`src/rtl/bus_rr_arbiter.sv`:
```
// ---------------------------------------------------------------------------
// bus_rr_arbiter
//
// Round-robin arbiter that shares one valid/ready memory-style bus among
// NUM_REQ requesters. One transaction is in flight at a time: the winner is
// accepted in IDLE, issued downstream in ISSUE, and answered with a one-cycle
// rsp_valid pulse in RESP.
//
// Optional feature (compile-time macro BUS_ARB_TIMEOUT_EN):
//   When defined, ISSUE gives up after TIMEOUT_CYCLES cycles without m_ready
//   and answers with rsp_err=1, rsp_rdata=0. When undefined, ISSUE waits
//   indefinitely and rsp_err is tied low.
//
// Ports:
//   clk, rst_n        clock, asynchronous active-low reset
//   req_valid/ready   per-requester handshake (req_ready is one-hot or zero)
//   req_write         per-requester write flag (1=write, 0=read)
//   req_addr/wdata    packed per-requester address / write data
//   rsp_valid         one-cycle response pulse to the granted requester
//   rsp_rdata/err     shared response data / error flag
//   m_*               downstream bus (m_rdata sampled on m_valid & m_ready)
//   grant_id          index of the current / last granted requester
// ---------------------------------------------------------------------------
module bus_rr_arbiter #(
    parameter int unsigned NUM_REQ        = 4,
    parameter int unsigned ADDR_W         = 32,
    parameter int unsigned DATA_W         = 32,
    parameter int unsigned TIMEOUT_CYCLES = 16,
    localparam int unsigned GNT_W         = (NUM_REQ > 1) ? $clog2(NUM_REQ) : 1
) (
    input  logic                       clk,
    input  logic                       rst_n,
    input  logic [NUM_REQ-1:0]         req_valid,
    output logic [NUM_REQ-1:0]         req_ready,
    input  logic [NUM_REQ-1:0]         req_write,
    input  logic [NUM_REQ*ADDR_W-1:0]  req_addr,
    input  logic [NUM_REQ*DATA_W-1:0]  req_wdata,
    output logic [NUM_REQ-1:0]         rsp_valid,
    output logic [DATA_W-1:0]          rsp_rdata,
    output logic                       rsp_err,
    output logic                       m_valid,
    input  logic                       m_ready,
    output logic                       m_write,
    output logic [ADDR_W-1:0]          m_addr,
    output logic [DATA_W-1:0]          m_wdata,
    input  logic [DATA_W-1:0]          m_rdata,
    output logic [GNT_W-1:0]           grant_id
);

    localparam logic [1:0] ST_IDLE  = 2'd0;
    localparam logic [1:0] ST_ISSUE = 2'd1;
    localparam logic [1:0] ST_RESP  = 2'd2;

    logic [1:0]        state_q,      state_d;
    logic [GNT_W-1:0]  last_grant_q, last_grant_d;
    logic [GNT_W-1:0]  grant_id_q,   grant_id_d;
    logic              write_q,      write_d;
    logic [ADDR_W-1:0] addr_q,       addr_d;
    logic [DATA_W-1:0] wdata_q,      wdata_d;
    logic [DATA_W-1:0] rsp_rdata_q,  rsp_rdata_d;

`ifdef BUS_ARB_TIMEOUT_EN
    localparam int unsigned CNT_W = $clog2(TIMEOUT_CYCLES) + 1;
    logic [CNT_W-1:0]  wait_cnt_q,   wait_cnt_d;
    logic              rsp_err_q,    rsp_err_d;
`endif

    // Round-robin pick: first set req_valid bit searching upward from
    // last_grant+1, wrapping modulo NUM_REQ. last_grant itself is checked
    // last, so a lone requester can still win back-to-back.
    logic [GNT_W-1:0]   sel;
    logic               sel_found;
    int unsigned        rr_idx;
    logic [NUM_REQ-1:0] rr_shift;

    always_comb begin
        sel       = '0;
        sel_found = 1'b0;
        rr_idx    = 0;
        rr_shift  = '0;
        for (int unsigned i = 1; i <= NUM_REQ; i++) begin
            rr_idx   = (32'(last_grant_q) + i) % NUM_REQ;
            rr_shift = req_valid >> rr_idx;
            if (!sel_found && rr_shift[0]) begin
                sel_found = 1'b1;
                sel       = GNT_W'(rr_idx);
            end
        end
    end

    // Selected requester's payload
    logic [NUM_REQ-1:0] sel_write_vec;
    logic [ADDR_W-1:0]  sel_addr;
    logic [DATA_W-1:0]  sel_wdata;

    always_comb begin
        sel_write_vec = req_write >> sel;
        sel_addr      = ADDR_W'(req_addr  >> (32'(sel) * ADDR_W));
        sel_wdata     = DATA_W'(req_wdata >> (32'(sel) * DATA_W));
    end

    always_comb begin
        state_d      = state_q;
        last_grant_d = last_grant_q;
        grant_id_d   = grant_id_q;
        write_d      = write_q;
        addr_d       = addr_q;
        wdata_d      = wdata_q;
        rsp_rdata_d  = rsp_rdata_q;
        req_ready    = '0;
`ifdef BUS_ARB_TIMEOUT_EN
        wait_cnt_d   = wait_cnt_q;
        rsp_err_d    = rsp_err_q;
`endif
        case (state_q)
            ST_IDLE: begin
                if (sel_found) begin
                    req_ready  = NUM_REQ'(1) << sel;
                    write_d    = sel_write_vec[0];
                    addr_d     = sel_addr;
                    wdata_d    = sel_wdata;
                    grant_id_d = sel;
                    state_d    = ST_ISSUE;
`ifdef BUS_ARB_TIMEOUT_EN
                    wait_cnt_d = '0;
`endif
                end
            end
            ST_ISSUE: begin
                if (m_ready) begin
                    rsp_rdata_d = write_q ? '0 : m_rdata;
                    state_d     = ST_RESP;
`ifdef BUS_ARB_TIMEOUT_EN
                    rsp_err_d   = 1'b0;
                end else if (wait_cnt_q == CNT_W'(TIMEOUT_CYCLES - 1)) begin
                    // Terminal wait cycle without handshake: give up.
                    rsp_rdata_d = '0;
                    rsp_err_d   = 1'b1;
                    state_d     = ST_RESP;
                end else begin
                    wait_cnt_d  = wait_cnt_q + 1'b1;
`endif
                end
            end
            ST_RESP: begin
                last_grant_d = grant_id_q;
                state_d      = ST_IDLE;
            end
            default: state_d = ST_IDLE;
        endcase
    end

    always_ff @(posedge clk or negedge rst_n) begin
        if (!rst_n) begin
            state_q      <= ST_IDLE;
            last_grant_q <= GNT_W'(NUM_REQ - 1);
            grant_id_q   <= '0;
            write_q      <= 1'b0;
            addr_q       <= '0;
            wdata_q      <= '0;
            rsp_rdata_q  <= '0;
`ifdef BUS_ARB_TIMEOUT_EN
            wait_cnt_q   <= '0;
            rsp_err_q    <= 1'b0;
`endif
        end else begin
            state_q      <= state_d;
            last_grant_q <= last_grant_d;
            grant_id_q   <= grant_id_d;
            write_q      <= write_d;
            addr_q       <= addr_d;
            wdata_q      <= wdata_d;
            rsp_rdata_q  <= rsp_rdata_d;
`ifdef BUS_ARB_TIMEOUT_EN
            wait_cnt_q   <= wait_cnt_d;
            rsp_err_q    <= rsp_err_d;
`endif
        end
    end

    // Outputs decode straight from state so reset drops them asynchronously.
    assign m_valid   = (state_q == ST_ISSUE);
    assign m_write   = write_q;
    assign m_addr    = addr_q;
    assign m_wdata   = wdata_q;
    assign rsp_valid = (state_q == ST_RESP) ? (NUM_REQ'(1) << grant_id_q) : '0;
    assign rsp_rdata = rsp_rdata_q;
    assign grant_id  = grant_id_q;
`ifdef BUS_ARB_TIMEOUT_EN
    assign rsp_err   = rsp_err_q;
`else
    assign rsp_err   = 1'b0;
`endif

endmodule

```
`config.mk`:
```
export PLATFORM = ihp-sg13g2
export DESIGN_NAME = bus_rr_arbiter
export DESIGN_NICKNAME = d
export VERILOG_FILES = /design/src/rtl/bus_rr_arbiter.sv
export SDC_FILE = /design/constraint.sdc
export NUM_CORES = 1
export LEC_CHECK = 0
export BUFFER_PORTS_ARGS = -buffer_cell sg13g2_buf_2
export CORE_ASPECT_RATIO = 2
export CORE_MARGIN = 20
export CORE_UTILIZATION = 40
export DETAILED_ROUTE_END_ITERATION = 8
export HOLD_SLACK_MARGIN = 0.05
export PLACE_DENSITY = 0.73
export SETUP_SLACK_MARGIN = 0.5
export SLEW_MARGIN = 20
export SYNTH_ARGS = -nofsm -noshare
export SYNTH_HDL_FRONTEND = slang
export SYNTH_SLANG_ARGS = --single-unit
```
`constraint.sdc`:
```
create_clock -name clk -period 1.7 [get_ports clk]
set_input_delay 0.34 -clock clk [delete_from_list [all_inputs] [get_ports clk]]
set_output_delay 0.34 -clock clk [all_outputs]
set_load 0.03 [all_outputs]
```
==> impl_summary.txt, run 1 <==
----------------------------------------------------
[Job]
  Number of max-cap violations ... 0

[Setup path]
  Worst Path Max Fanout ... 4
  Crit Reg-Reg Startpoint ... last_grant_q[0]
  Worst path buffer plus inverter count ... 2
  Setup crit start ... last_grant_q[0]
  Type of the worst setup path ... register to output pin
  Delay-heaviest family, CP ... simple AND/OR/NAND/NOR gates
  Standard cell with the maximum stage delay on the critical path ... sg13g2_dfrbpq_2
  Category of the worst setup path capture point ... output pin
  Worst path max stage delay ... 0.21 ns
  Kind of start point of the critical path ... register
  Cell chain of the critical path ... buf_8, nand2_2, a221oi_1, nor2_2, and2_2, buf_8
  Crit path DAT ... 1.08 ns
  Required time of the critical path ... 1.36 ns
  Cell repeated most along the worst path ... sg13g2_buf_8

[Synth]
  Post-synthesis cell area ... 0.0109 sq mm
  Number of distinct standard cells referenced by the synthesized netlist ... 27
  Count leader, synth ... sg13g2_a22oi_1
  Yosys reg bits ... 103
  Synthesized Nets ... 943
  Synth Area per Inst ... 17.0 sq um
  Share of the synthesized area in the top cell type ... 46.1%
  Mapped Cells ... 644
  Synth area leaders ... sg13g2_dfrbpq_1 46%, sg13g2_a22oi_1 12%, sg13g2_mux2_1 9.6%
  Count of yosys warnings during synthesis ... 1
  Post-synthesis sequential area ratio ... 46.1%
  Most frequently used flop master after synthesis ... sg13g2_dfrbpq_1
  Synth top cells by count ... 121 x sg13g2_a22oi_1, 103 x sg13g2_dfrbpq_1, 74 x sg13g2_nand2_1
  Top cell type by total area after synthesis ... sg13g2_dfrbpq_1

[CTS]
  Root buffer cell ... sg13g2_buf_8
  Number of H-tree levels ... 4
  Clk buf depth ... 2
  Total of hold buffers inserted after clock tree synthesis ... 0
  Clock latency on the worst-skew pair ... 0.29 ns
  Number of clock sinks ... 103
  Clk slew on worst S/H paths ... 0.03 ns
  Total clock buffers created by CTS ... 17
  CTS tree ... done

[Routing]
  Mean routed wirelength per cell ... 32.5 um
  Drt pass-1 iters ... 5
  Iter 0 DRT Violations ... 370
  Mean number of vias per cell ... 5.87
  Wire length reported by the detailed router ... 38.5 mm
  Number of antenna-violating nets in the routed design ... 0
  Number of remaining DRC errors ... 0
  Vias after detailed routing ... 6955

[Worst hold path]
  Startpoint of the worst hold path ... m_ready
  Worst min path class ... input pin to register

[Cells and area]
  Number of diodes added for antenna fixing ... 0
  Final net count ... 1476
  Layout Area Growth over Synthesis ... 58.5%
  Fraction of final layout cells with drive strength greater than 1 ... 46.8%
  Filler Cell Count ... 1313

[STA]
  Final hold vios ... 0
  Max-fanout violation count ... 1
  Final Slew Violations ... 0
  Worst slew pin tran ... 0.249 ns
  Final setup vio count ... 0
  Final setup skew ... 0.00365 ns
  Timing-limited maximum frequency ... 0.703 GHz
  Worst path setup slack after routing ... 0.278 ns
  Tmin final ... 1.42 ns
  Unrepaired setup endpoints after global routing ... yes
  Setup TNS ... 0 ns
  Part of the cycle the worst path needs ... 83.7%
  Minimum hold slack ... 0.211 ns
  Max-slew headroom ... 90.1%

[Floorplanning]
  FP Rows ... 61
  Initial core utilization ... 40.7%
  Ports ... 408
  Core Area ... 0.0269 sq mm
  Taps Inserted ... 0
  Die height ... 274 um
  Die Width ... 157 um
  Area enclosed by the die boundary ... 0.0430 sq mm

[Pwr]
  Overall power ... 14.8 mW
  Leakage power total ... 773 nW
  Maximum vdd ir drop ... 18.6 mV
  Power density over the cells ... 855 mW/mm^2

[Placed design]
  RePlAce Congestion ... 0.674
  Placement Setup Slack ... 0.105 ns
  Post-DP HPWL ... 30.9 mm
  # port buffers ... 406

[GRT]
  First-pass GRT wire length ... 53.6 mm
  Antenna violations before repair ... 0
  Global route overflow ... 0
  Vias in the first global route ... 6853
  Total Routing Usage GR ... 11.5%
  Pin count of the biggest net entering global routing ... 17

[Outcome]
  Failing checks ... max-fanout violations
  Status ... finished, violations left

----------------------------------------------------
## routing by layer
layer | track usage [%] | routed length, um
Metal5 | 0 | 2
Metal2 | 27.9 | 19000
Metal3 | 17.8 | 17200
Metal4 | 1.20 | 2270
## placed cells by master (no fill, tap or decap)
cell	netlist	final
sg13g2_nor3_2	0	4
sg13g2_a21oi_2	2	4
sg13g2_nand2_2	0	5
sg13g2_nor2b_1	3	2
sg13g2_buf_2	11	428
sg13g2_nand2b_2	8	8
sg13g2_inv_4	0	1
sg13g2_a221oi_1	12	12
sg13g2_and2_2	0	2
sg13g2_a22oi_1	121	121
sg13g2_dfrbpq_2	0	3
sg13g2_and4_2	1	1
sg13g2_o21ai_1	44	44
sg13g2_buf_4	4	6
sg13g2_mux2_1	58	57
sg13g2_dfrbpq_1	103	100
sg13g2_nor2_1	4	2
sg13g2_tielo	1	1
sg13g2_a21oi_1	58	56
sg13g2_buf_1	21	78
sg13g2_nand2b_1	3	3
sg13g2_mux2_2	7	8
sg13g2_a21o_1	1	1
sg13g2_nor3_1	5	1
sg13g2_and2_1	4	2
sg13g2_nor2_2	1	3
sg13g2_buf_8	19	40
sg13g2_buf_16	5	39
sg13g2_inv_2	1	1
sg13g2_or2_1	1	1
sg13g2_inv_1	72	80
sg13g2_nor2b_2	0	1
sg13g2_nand2_1	74	69
## worst register-to-register path, stage delays in order, from the launching register on
cell	delay, ns
sg13g2_dfrbpq_2	0.21
sg13g2_buf_2	0.09
sg13g2_a21oi_2	0.06
sg13g2_a221oi_1	0.17
sg13g2_buf_4	0.18
sg13g2_buf_16	0.09
sg13g2_buf_16	0.07
sg13g2_buf_8	0.06
sg13g2_mux2_1	0.15
sg13g2_a22oi_1	0.11
sg13g2_a22oi_1	0.08
## stage by stage
stage | cells | area (sq um) | util, %
after floorplan | 644 | 11000 | -
after global placement | 1107 | 14700 | 54.6
after detailed placement | 1108 | 14700 | 54.6
after CTS | 1172 | 16900 | 62.7
after global routing | 1184 | 17300 | 64.5
final | 1184 | 17300 | 64.5
## worst paths after layout
kind / endpoint / slack (ns) / depth (start not counted)
setup / recovery: req_ready[3] / 0.28 / 6
hold / removal: state_q[0] / 0.21 / 2
setup reg to reg: m_wdata[2] / 0.30 / 10
hold reg to reg: rsp_rdata[23] / 0.28 / 2
max in group asynchronous: m_wdata[21] / 0.92 / 3
min in group asynchronous: m_addr[3] / 0.28 / 1
## final cells by class
class                           count  area [sq um]  share of cell area [%]
Timing Repair Buffer              574          6500                    37.5
Clock inverter                      9          49.0                   0.283
Multi-Input combinational cell    407          4580                    26.4
Inverter                           73           405                    2.33
Tie cell                            1          7.26                  0.0419
Clock buffer                       17           749                    4.32
Sequential cell                   103          5050                    29.1
## flip-flops by register name, summed over array words and instances (netlist names)
name	cells
m_addr	32
last_grant_q	2
grant_id	2
m_wdata	32
rsp_rdata	32
state_q	2
m_write	1
## where the power goes
| group | switching [mW] | internal (mW) |
|---|---|---|
| Clock | 0.744 | 1.42 |
| Combinational | 3.77 | 3.51 |
| Sequential | 0.406 | 4.97 |
## timing repair
item / 4_1_cts / 5_1_grt
pin swaps: 82 / 52
setup buffers: 38 / 12
setup endpoints to repair: 73 / 97
gates resized for setup: 132 / 35
## cells by family (layout without fill, tap and decap cells)
logic type | Yosys count | after routing | share of synthesized area (%)
buffers and inverters | 133 | 673 | 12.7
muxes | 65 | 65 | 10.9
DFF | 103 | 103 | 46.1
other | 1 | 1 | 0.0664
AOI/OAI and AO/OA | 238 | 238 | 22.4
and+or+nand+nor | 104 | 104 | 7.81
No activity file was read; power rests on OpenSTA's default activity.
==> run 2, diff against run 1 <==
--- a/config.mk
+++ b/config.mk
@@ -11,7 +11,7 @@
 export CORE_UTILIZATION = 40
 export DETAILED_ROUTE_END_ITERATION = 8
 export HOLD_SLACK_MARGIN = 0.05
-export PLACE_DENSITY = 0.73
+export PLACE_DENSITY = 0.76
 export SETUP_SLACK_MARGIN = 0.5
 export SLEW_MARGIN = 20
 export SYNTH_ARGS = -nofsm -noshare
==> constraint.sdc (replaced) <==
create_clock -name clk -period 1.3 [get_ports clk]
set_input_delay 0.26 -clock clk [delete_from_list [all_inputs] [get_ports clk]]
set_output_delay 0.26 -clock clk [all_outputs]
set_load 0.03 [all_outputs]
==> impl_summary.txt, run 2 (same netlist as run 1, synthesis figures left out) <==
----------------------------------------------------
[STA]
  Worst path setup slack after routing ... -0.226 ns (was 0.278 ns)
  Max-fanout violation count ... 1 (unchanged)
  Part of the cycle the worst path needs ... 117%
  Timing-limited maximum frequency ... 0.655 GHz
  Minimum hold slack ... 0.122 ns (was 0.211 ns)
  Max-slew headroom ... 90.1% (about the same)
  Final hold vios ... 0 (unchanged)
  Unrepaired setup endpoints after global routing ... yes (unchanged)
  Final setup vio count ... 68 (was 0)
  Final setup skew ... 0.00878 ns (was 0.00365 ns)
  Setup TNS ... -7.62 ns (was 0 ns)
  Tmin final ... 1.53 ns
  Worst slew pin tran ... 0.249 ns (about the same)
  Final Slew Violations ... 0 (unchanged)

[Pwr]
  Power dissipated by switching net loads ... 7.61 mW (was 4.92 mW)
  Switching share of total power ... 32.1% (was 33.2%)
  Sequential power share ... 32.5% (was 36.3%)
  Internal ... 16.1 mW (was 9.90 mW)
  Share of power burned in combinational logic ... 55.1% (was 49.1%)
  Maximum vdd ir drop ... 27.3 mV (was 18.6 mV)
  Clk network pwr share ... 12.4% (was 14.6%)
  Power density over the cells ... 1170 mW/mm^2 (was 855 mW/mm^2)
  Leakage power total ... 694 nW (was 773 nW)

[CTS]
  Number of clock sinks ... 103 (unchanged)
  Number of H-tree levels ... 4 (unchanged)
  CTS tree ... done (unchanged)
  Total clock buffers created by CTS ... 17 (unchanged)
  Clock latency on the worst-skew pair ... 0.31 ns (was 0.29 ns)
  Clk slew on worst S/H paths ... 0.03 ns (about the same)
  Root buffer cell ... sg13g2_buf_8 (unchanged)
  Clk buf depth ... 2 (unchanged)

[Floorplanning]
  Taps Inserted ... 0 (unchanged)
  Area enclosed by the die boundary ... 0.0430 sq mm (unchanged)
  Initial core utilization ... 40.7% (unchanged)
  FP Rows ... 61 (unchanged)
  Core Area ... 0.0269 sq mm (unchanged)
  Die height ... 274 um (unchanged)
  Die Width ... 157 um (unchanged)
  Ports ... 408 (unchanged)

[Cells and area]
  Layout Area Growth over Synthesis ... 85.4% (was 58.5%)
  Fraction of final layout cells with drive strength greater than 1 ... 54.7% (was 46.8%)
  Final net count ... 1584 (was 1476)
  Number of diodes added for antenna fixing ... 0 (unchanged)
  Leading cell type in the layout, fill and taps excluded ... sg13g2_buf_2 (unchanged)
  Commonest non-fill, non-tap cells in the layout ... 328 x sg13g2_buf_2, 162 x sg13g2_buf_1, 150 x sg13g2_buf_8, 121 x sg13g2_a22oi_1, 100 x sg13g2_dfrbpq_2 (was 428 x sg13g2_buf_2, 121 x sg13g2_a22oi_1, 100 x sg13g2_dfrbpq_1, 80 x sg13g2_inv_1, 78 x sg13g2_buf_1)

[Setup path]
  Crit path DAT ... 1.70 ns (was 1.08 ns)
  Delay-heaviest family, CP ... buffers and inverters (was simple AND/OR/NAND/NOR gates)
  Setup slack of the worst register-to-register path ... -0.23 ns (was 0.30 ns)
  Cell repeated most along the worst path ... sg13g2_buf_1 (was sg13g2_buf_8)
  Kind of start point of the critical path ... register (unchanged)
  Standard cell with the maximum stage delay on the critical path ... sg13g2_dfrbpq_2 (unchanged)
  Worst Path Max Fanout ... 4 (unchanged)
  Required time of the critical path ... 1.47 ns (was 1.36 ns)
  Worst path max stage delay ... 0.21 ns (about the same)
  Cell chain of the critical path ... a21oi_2, buf_2, o21ai_1, a21oi_2, buf_1, buf_1, buf_1, buf_1, buf_1, buf_1, buf_1, buf_1, buf_1, buf_2, a21oi_2, a22oi_1 (was buf_8, nand2_2, a221oi_1, nor2_2, and2_2, buf_8)
  Worst path buffer plus inverter count ... 11 (was 2)
  Type of the worst setup path ... register to register (was register to output pin)
  Category of the worst setup path capture point ... register (was output pin)

[Placed design]
  Post-DP HPWL ... 32.4 mm (was 30.9 mm)
  # port buffers ... 406 (unchanged)
  RePlAce Congestion ... 0.648 (was 0.674)

[GRT]
  Antenna violations before repair ... 0 (unchanged)
  First-pass GRT wire length ... 62.6 mm (was 53.6 mm)
  Vias in the first global route ... 7682 (was 6853)
  Global route overflow ... 0 (unchanged)
  Pin count of the biggest net entering global routing ... 17 (unchanged)
  Total Routing Usage GR ... 13.5% (was 11.5%)

[Routing]
  Mean routed wirelength per cell ... 35.5 um (was 32.5 um)
  Drt pass-1 iters ... 5 (unchanged)
  Vias after detailed routing ... 7944 (was 6955)
  Wire length reported by the detailed router ... 46.0 mm (was 38.5 mm)
  Iter 0 DRT Violations ... 581 (was 370)
  Number of remaining DRC errors ... 0 (unchanged)
  Number of antenna-violating nets in the routed design ... 0 (unchanged)
  Mean number of vias per cell ... 6.12 (was 5.87)

[Worst hold path]
  Worst min path class ... input pin to register (unchanged)

[Outcome]
  Status ... finished, violations left (unchanged)
  Failing checks ... max-fanout violations, negative setup slack (was max-fanout violations)

[Job]
  Number of max-cap violations ... 0 (unchanged)

----------------------------------------------------
## run 2: cell type report
cell class	count	area, sq um
clock buffer	22	786
clock inverter	9	49.0
fill	977	6600
inverter	73	412
multi-input combinational	407	4680
sequential	103	5230
tie	1	7.26
timing repair buffer	682	9130
## run 2: per-layer routing
| layer | part of all wire (%) | wire length [um] | up-vias | GRT usage (%) |
|---|---|---|---|---|
| Metal5 | 0.11 | 49 | - | 0 |
| Metal4 | 7.6 | 3480 | 7 | 0.846 |
| Metal3 | 43 | 20000 | 474 | 20.5 |
| Metal2 | 49 | 22500 | 3778 | 33.9 |
| Metal1 | - | - | 3685 | - |
## run 2: final timing paths
path                                  from  cells past startpoint       endpoint
hold reg to reg              rsp_rdata[30]                      2  rsp_rdata[30]
min in group asynchronous            rst_n                      2      m_addr[3]
max in group asynchronous            rst_n                      3     m_wdata[2]
setup / recovery           last_grant_q[0]                     16    m_wdata[18]
hold / removal                     m_ready                      2     state_q[0]
setup reg to reg           last_grant_q[0]                     16    m_wdata[18]
## run 2: worst reg2reg max path: stages, from the launching register on
cell and delay, ns:
sg13g2_dfrbpq_2 0.21, sg13g2_a21oi_2 0.07, sg13g2_buf_2 0.09, sg13g2_o21ai_1 0.13, sg13g2_a21oi_2 0.09, sg13g2_buf_1 0.08
sg13g2_buf_1 0.06, sg13g2_buf_1 0.06, sg13g2_buf_1 0.07, sg13g2_buf_1 0.07, sg13g2_buf_1 0.07, sg13g2_buf_1 0.07
sg13g2_buf_1 0.06, sg13g2_buf_1 0.06, sg13g2_buf_2 0.09, sg13g2_a21oi_2 0.06, sg13g2_a22oi_1 0.07
## run 2: stage by stage
stage,instance area (sq um),setup WS (ns),cells,total power [mW],util [%]
floorplan,11300,0.0343,644,12.5,-
global placement,15800,-0.193,1139,15.6,58.6
detailed placement,15800,-0.235,1139,15.8,58.6
CTS,19800,-0.170,1262,22.7,73.6
global route,20300,-0.304,1297,24.6,75.4
finish,20300,-0.226,1297,23.7,75.4
## run 2: power groups by stage
stage | clock, mW | combinational (mW) | sequential [mW]
2_1_floorplan | 0 | 4.15 | 8.38
3_3_place_gp | 0 | 8.50 | 7.07
3_5_place_dp | 0 | 8.67 | 7.11
4_1_cts | 2.95 | 12.1 | 7.62
5_1_grt | 3.08 | 13.7 | 7.79
6_report | 2.94 | 13.1 | 7.70
## run 2: repair_timing
item                                    4_1_cts  5_1_grt
gates resized for setup                     384       30
hold buffers                                  0        0
pin swaps                                    45       36
endpoints found under the setup margin      208      209
setup buffers                                92       35
==> run 3, diff against run 2 <==
--- a/config.mk
+++ b/config.mk
@@ -12,6 +12,7 @@
 export DETAILED_ROUTE_END_ITERATION = 8
 export HOLD_SLACK_MARGIN = 0.05
 export PLACE_DENSITY = 0.76
+export REMOVE_ABC_BUFFERS = 1
 export SETUP_SLACK_MARGIN = 0.5
 export SLEW_MARGIN = 20
 export SYNTH_ARGS = -nofsm -noshare
==> impl_summary.txt, run 3 (same netlist as run 1, synthesis figures left out) <==
----------------------------------------------------
[Outcome]
  Status ... finished, violations left (unchanged)
  Failing checks ... max-fanout violations, negative setup slack (unchanged)

[Routing]
  Length of routed Metal4 wiring ... 3.30 mm (was 3.48 mm)
  Number of antenna-violating nets in the routed design ... 0 (unchanged)
  Drt pass-1 iters ... 4 (was 5)
  Number of remaining DRC errors ... 0 (unchanged)
  Routed Metal2 length ... 21.1 mm (was 22.5 mm)
  Mean number of vias per cell ... 6.06 (was 6.12)
  Mean routed wirelength per cell ... 33.8 um (was 35.5 um)
  Wire length reported by the detailed router ... 43.0 mm (was 46.0 mm)
  Iter 0 DRT Violations ... 545 (was 581)
  Vias after detailed routing ... 7701 (was 7944)
  Metal3 Wirelength ... 18.6 mm (was 20.0 mm)

[Floorplanning]
  Area enclosed by the die boundary ... 0.0430 sq mm (unchanged)
  Die height ... 274 um (unchanged)
  Initial core utilization ... 40.7% (unchanged)
  Taps Inserted ... 0 (unchanged)
  FP Rows ... 61 (unchanged)
  Die Width ... 157 um (unchanged)
  Ports ... 408 (unchanged)
  Core Area ... 0.0269 sq mm (unchanged)

[Placed design]
  # port buffers ... 406 (unchanged)
  Post-DP HPWL ... 31.3 mm (was 32.4 mm)
  Cell count after placement ... 1140 (was 1139)
  Placement Setup Slack ... -0.443 ns (was -0.235 ns)
  RePlAce Congestion ... 0.660 (was 0.648)

[Setup path]
  Required time of the critical path ... 1.47 ns (about the same)
  Delay-heaviest family, CP ... buffers and inverters (unchanged)
  Type of the worst setup path ... register to register (unchanged)
  Cell chain of the critical path ... and2_1, a221oi_1, buf_2, buf_16, buf_16, buf_2, mux2_1, a22oi_1, a22oi_1 (was a21oi_2, buf_2, o21ai_1, a21oi_2, buf_1, buf_1, buf_1, buf_1, buf_1, buf_1, buf_1, buf_1, buf_1, buf_2, a21oi_2, a22oi_1)
  Standard cell with the maximum stage delay on the critical path ... sg13g2_dfrbpq_2 (unchanged)
  Worst Path Max Fanout ... 7 (was 4)
  Setup slack of the worst register-to-register path ... -0.1 ns (was -0.23 ns)
  Kind of start point of the critical path ... register (unchanged)
  Category of the worst setup path capture point ... register (unchanged)
  Worst path max stage delay ... 0.21 ns (about the same)
  Worst path buffer plus inverter count ... 4 (was 11)
  Crit path DAT ... 1.57 ns (was 1.70 ns)

[STA]
  Worst path setup slack after routing ... -0.0975 ns (was -0.226 ns)
  Max-fanout violation count ... 1 (unchanged)
  Timing-limited maximum frequency ... 0.716 GHz (was 0.655 GHz)
  Max-slew headroom ... 90.4% (was 90.1%)
  Final hold vios ... 0 (unchanged)
  Final setup vio count ... 59 (was 68)
  Tmin final ... 1.40 ns (was 1.53 ns)
  Final Slew Violations ... 0 (unchanged)
  Final setup skew ... 0.00575 ns (was 0.00878 ns)
  Unrepaired setup endpoints after global routing ... yes (unchanged)
  Part of the cycle the worst path needs ... 108% (was 117%)
  Worst slew pin tran ... 0.241 ns (was 0.249 ns)

[CTS]
  Number of H-tree levels ... 4 (unchanged)
  Clk buf depth ... 2 (unchanged)
  Clk slew on worst S/H paths ... 0.03 ns (about the same)
  Number of clock sinks ... 103 (unchanged)
  Root buffer cell ... sg13g2_buf_8 (unchanged)
  Total clock buffers created by CTS ... 17 (unchanged)
  Clock latency on the worst-skew pair ... 0.30 ns (was 0.31 ns)
  CTS tree ... done (unchanged)
  Total of hold buffers inserted after clock tree synthesis ... 0 (unchanged)

[Cells and area]
  Post-Layout Cell Count ... 1271 (was 1297)
  Fraction of final layout cells with drive strength greater than 1 ... 53.3% (was 54.7%)
  Final net count ... 1563 (was 1584)
  Filler Cell Count ... 989 (was 977)
  Layout Area Growth over Synthesis ... 82.5% (was 85.4%)
  Number of diodes added for antenna fixing ... 0 (unchanged)
  Commonest non-fill, non-tap cells in the layout ... 337 x sg13g2_buf_2, 157 x sg13g2_buf_8, 129 x sg13g2_buf_1, 121 x sg13g2_a22oi_1, 97 x sg13g2_dfrbpq_2 (was 328 x sg13g2_buf_2, 162 x sg13g2_buf_1, 150 x sg13g2_buf_8, 121 x sg13g2_a22oi_1, 100 x sg13g2_dfrbpq_2)
  Leading cell type in the layout, fill and taps excluded ... sg13g2_buf_2 (unchanged)

[Pwr]
  Internal ... 15.9 mW (was 16.1 mW)
  Clk network pwr share ... 12.3% (was 12.4%)
  Power density over the cells ... 1160 mW/mm^2 (was 1170 mW/mm^2)
  Switching share of total power ... 31.3% (was 32.1%)
  Overall power ... 23.2 mW (was 23.7 mW)
  Leakage power total ... 714 nW (was 694 nW)
  Maximum vdd ir drop ... 22.2 mV (was 27.3 mV)
  Sequential power share ... 33.0% (was 32.5%)
  Power dissipated by switching net loads ... 7.25 mW (was 7.61 mW)
  Share of power burned in combinational logic ... 54.6% (was 55.1%)

[GRT]
  Routing usage on Metal4 ... 0.980% (was 0.846%)
  Pin count of the biggest net entering global routing ... 17 (unchanged)
  Busiest layer in global routing ... Metal2 (unchanged)
  First-pass GRT wire length ... 58.6 mm (was 62.6 mm)
  GR Metal3 Demand/Resource ... 19.3% (was 20.5%)
  Vias in the first global route ... 7460 (was 7682)
  Global-route Metal2 utilization ... 31.1% (was 33.9%)
  Global route overflow ... 0 (unchanged)
  Total Routing Usage GR ... 12.5% (was 13.5%)
  Antenna violations before repair ... 0 (unchanged)

[Job]
  Number of max-cap violations ... 0 (unchanged)

[Worst hold path]
  Worst min path class ... input pin to register (unchanged)

----------------------------------------------------
==> run 3: cell types whose count changed in the layout (fill, tap and decap cells not counted), moves of 3 or more <==
| cell | delta |
|---|---|
| sg13g2_dfrbpq_1 | +3 |
| sg13g2_buf_2 | +9 |
| sg13g2_buf_4 | -7 |
| sg13g2_nand2_1 | +29 |
| sg13g2_nand2_2 | -29 |
| sg13g2_buf_1 | -33 |
| sg13g2_dfrbpq_2 | -3 |
| sg13g2_buf_8 | +7 |
==> run 3: what timing repair did <==
item | in CTS | in global routing
resized for setup | 324 | 81
setup endpoints to repair | 209 | 211
pin swaps | 100 | 57
cloned | 0 | 0
setup buffers | 67 | 38
==> run 3: cell type report <==
| cell class | instances | area (sq um) | share of cell area, % |
|---|---|---|---|
| Timing Repair Buffer | 661 | 8980 | 45.0 |
| Sequential cell | 103 | 5220 | 26.2 |
| Multi-Input combinational cell | 407 | 4560 | 22.8 |
| Clock buffer | 17 | 749 | 3.75 |
| Inverter | 73 | 403 | 2.02 |
| Clock inverter | 9 | 49.0 | 0.245 |
| Tie cell | 1 | 7.26 | 0.0363 |
==> run 3: worst paths after layout <==
check	endpoint	start	depth (start not counted)
max	m_addr[17]	last_grant_q[0]	9
min	rsp_rdata[2]	m_rdata[2]	3
min in group asynchronous	m_wdata[16]	rst_n	1
min reg2reg	rsp_rdata[11]	rsp_rdata[11]	2
max in group asynchronous	m_wdata[15]	rst_n	3
max reg2reg	m_addr[17]	last_grant_q[0]	9
==> run 3: through the flow <==
| step | TNS, ns | instance area (sq um) | utilization [%] | hold WS (ns) |
|---|---|---|---|---|
| after floorplan | -222.31 | 9960 | - | 0.340 |
| after global placement | -10.99 | 15600 | 58.1 | 0.270 |
| after detailed placement | -15.86 | 15600 | 58.1 | 0.276 |
| after CTS | -0.173 | 19100 | 71.1 | 0.0949 |
| after global routing | -6.36 | 20000 | 74.2 | 0.101 |
| final | -1.91 | 20000 | 74.2 | 0.134 |
==> run 3: worst min-delay path, stage by stage <==
cell            delay [ns]
sg13g2_buf_2          0.06
sg13g2_nand2_1        0.04
sg13g2_o21ai_1        0.05
==> run 3: layer usage <==
metal / share of wire [%] / up-vias
Metal5: 0.0070 / -
Metal1: - / 3624
Metal2: 49 / 3627
Metal4: 7.7 / 2
Metal3: 43 / 448
==> run 3: power groups by stage <==
stage / registers [mW] / logic (mW) / clock network [mW]
5_1_grt: 7.76 / 13.3 / 3.02
4_1_cts: 7.47 / 11.5 / 2.89
3_3_place_gp: 7.01 / 8.40 / 0
3_5_place_dp: 7.03 / 8.60 / 0
6_report: 7.66 / 12.7 / 2.86
2_1_floorplan: 8.15 / 3.40 / 0
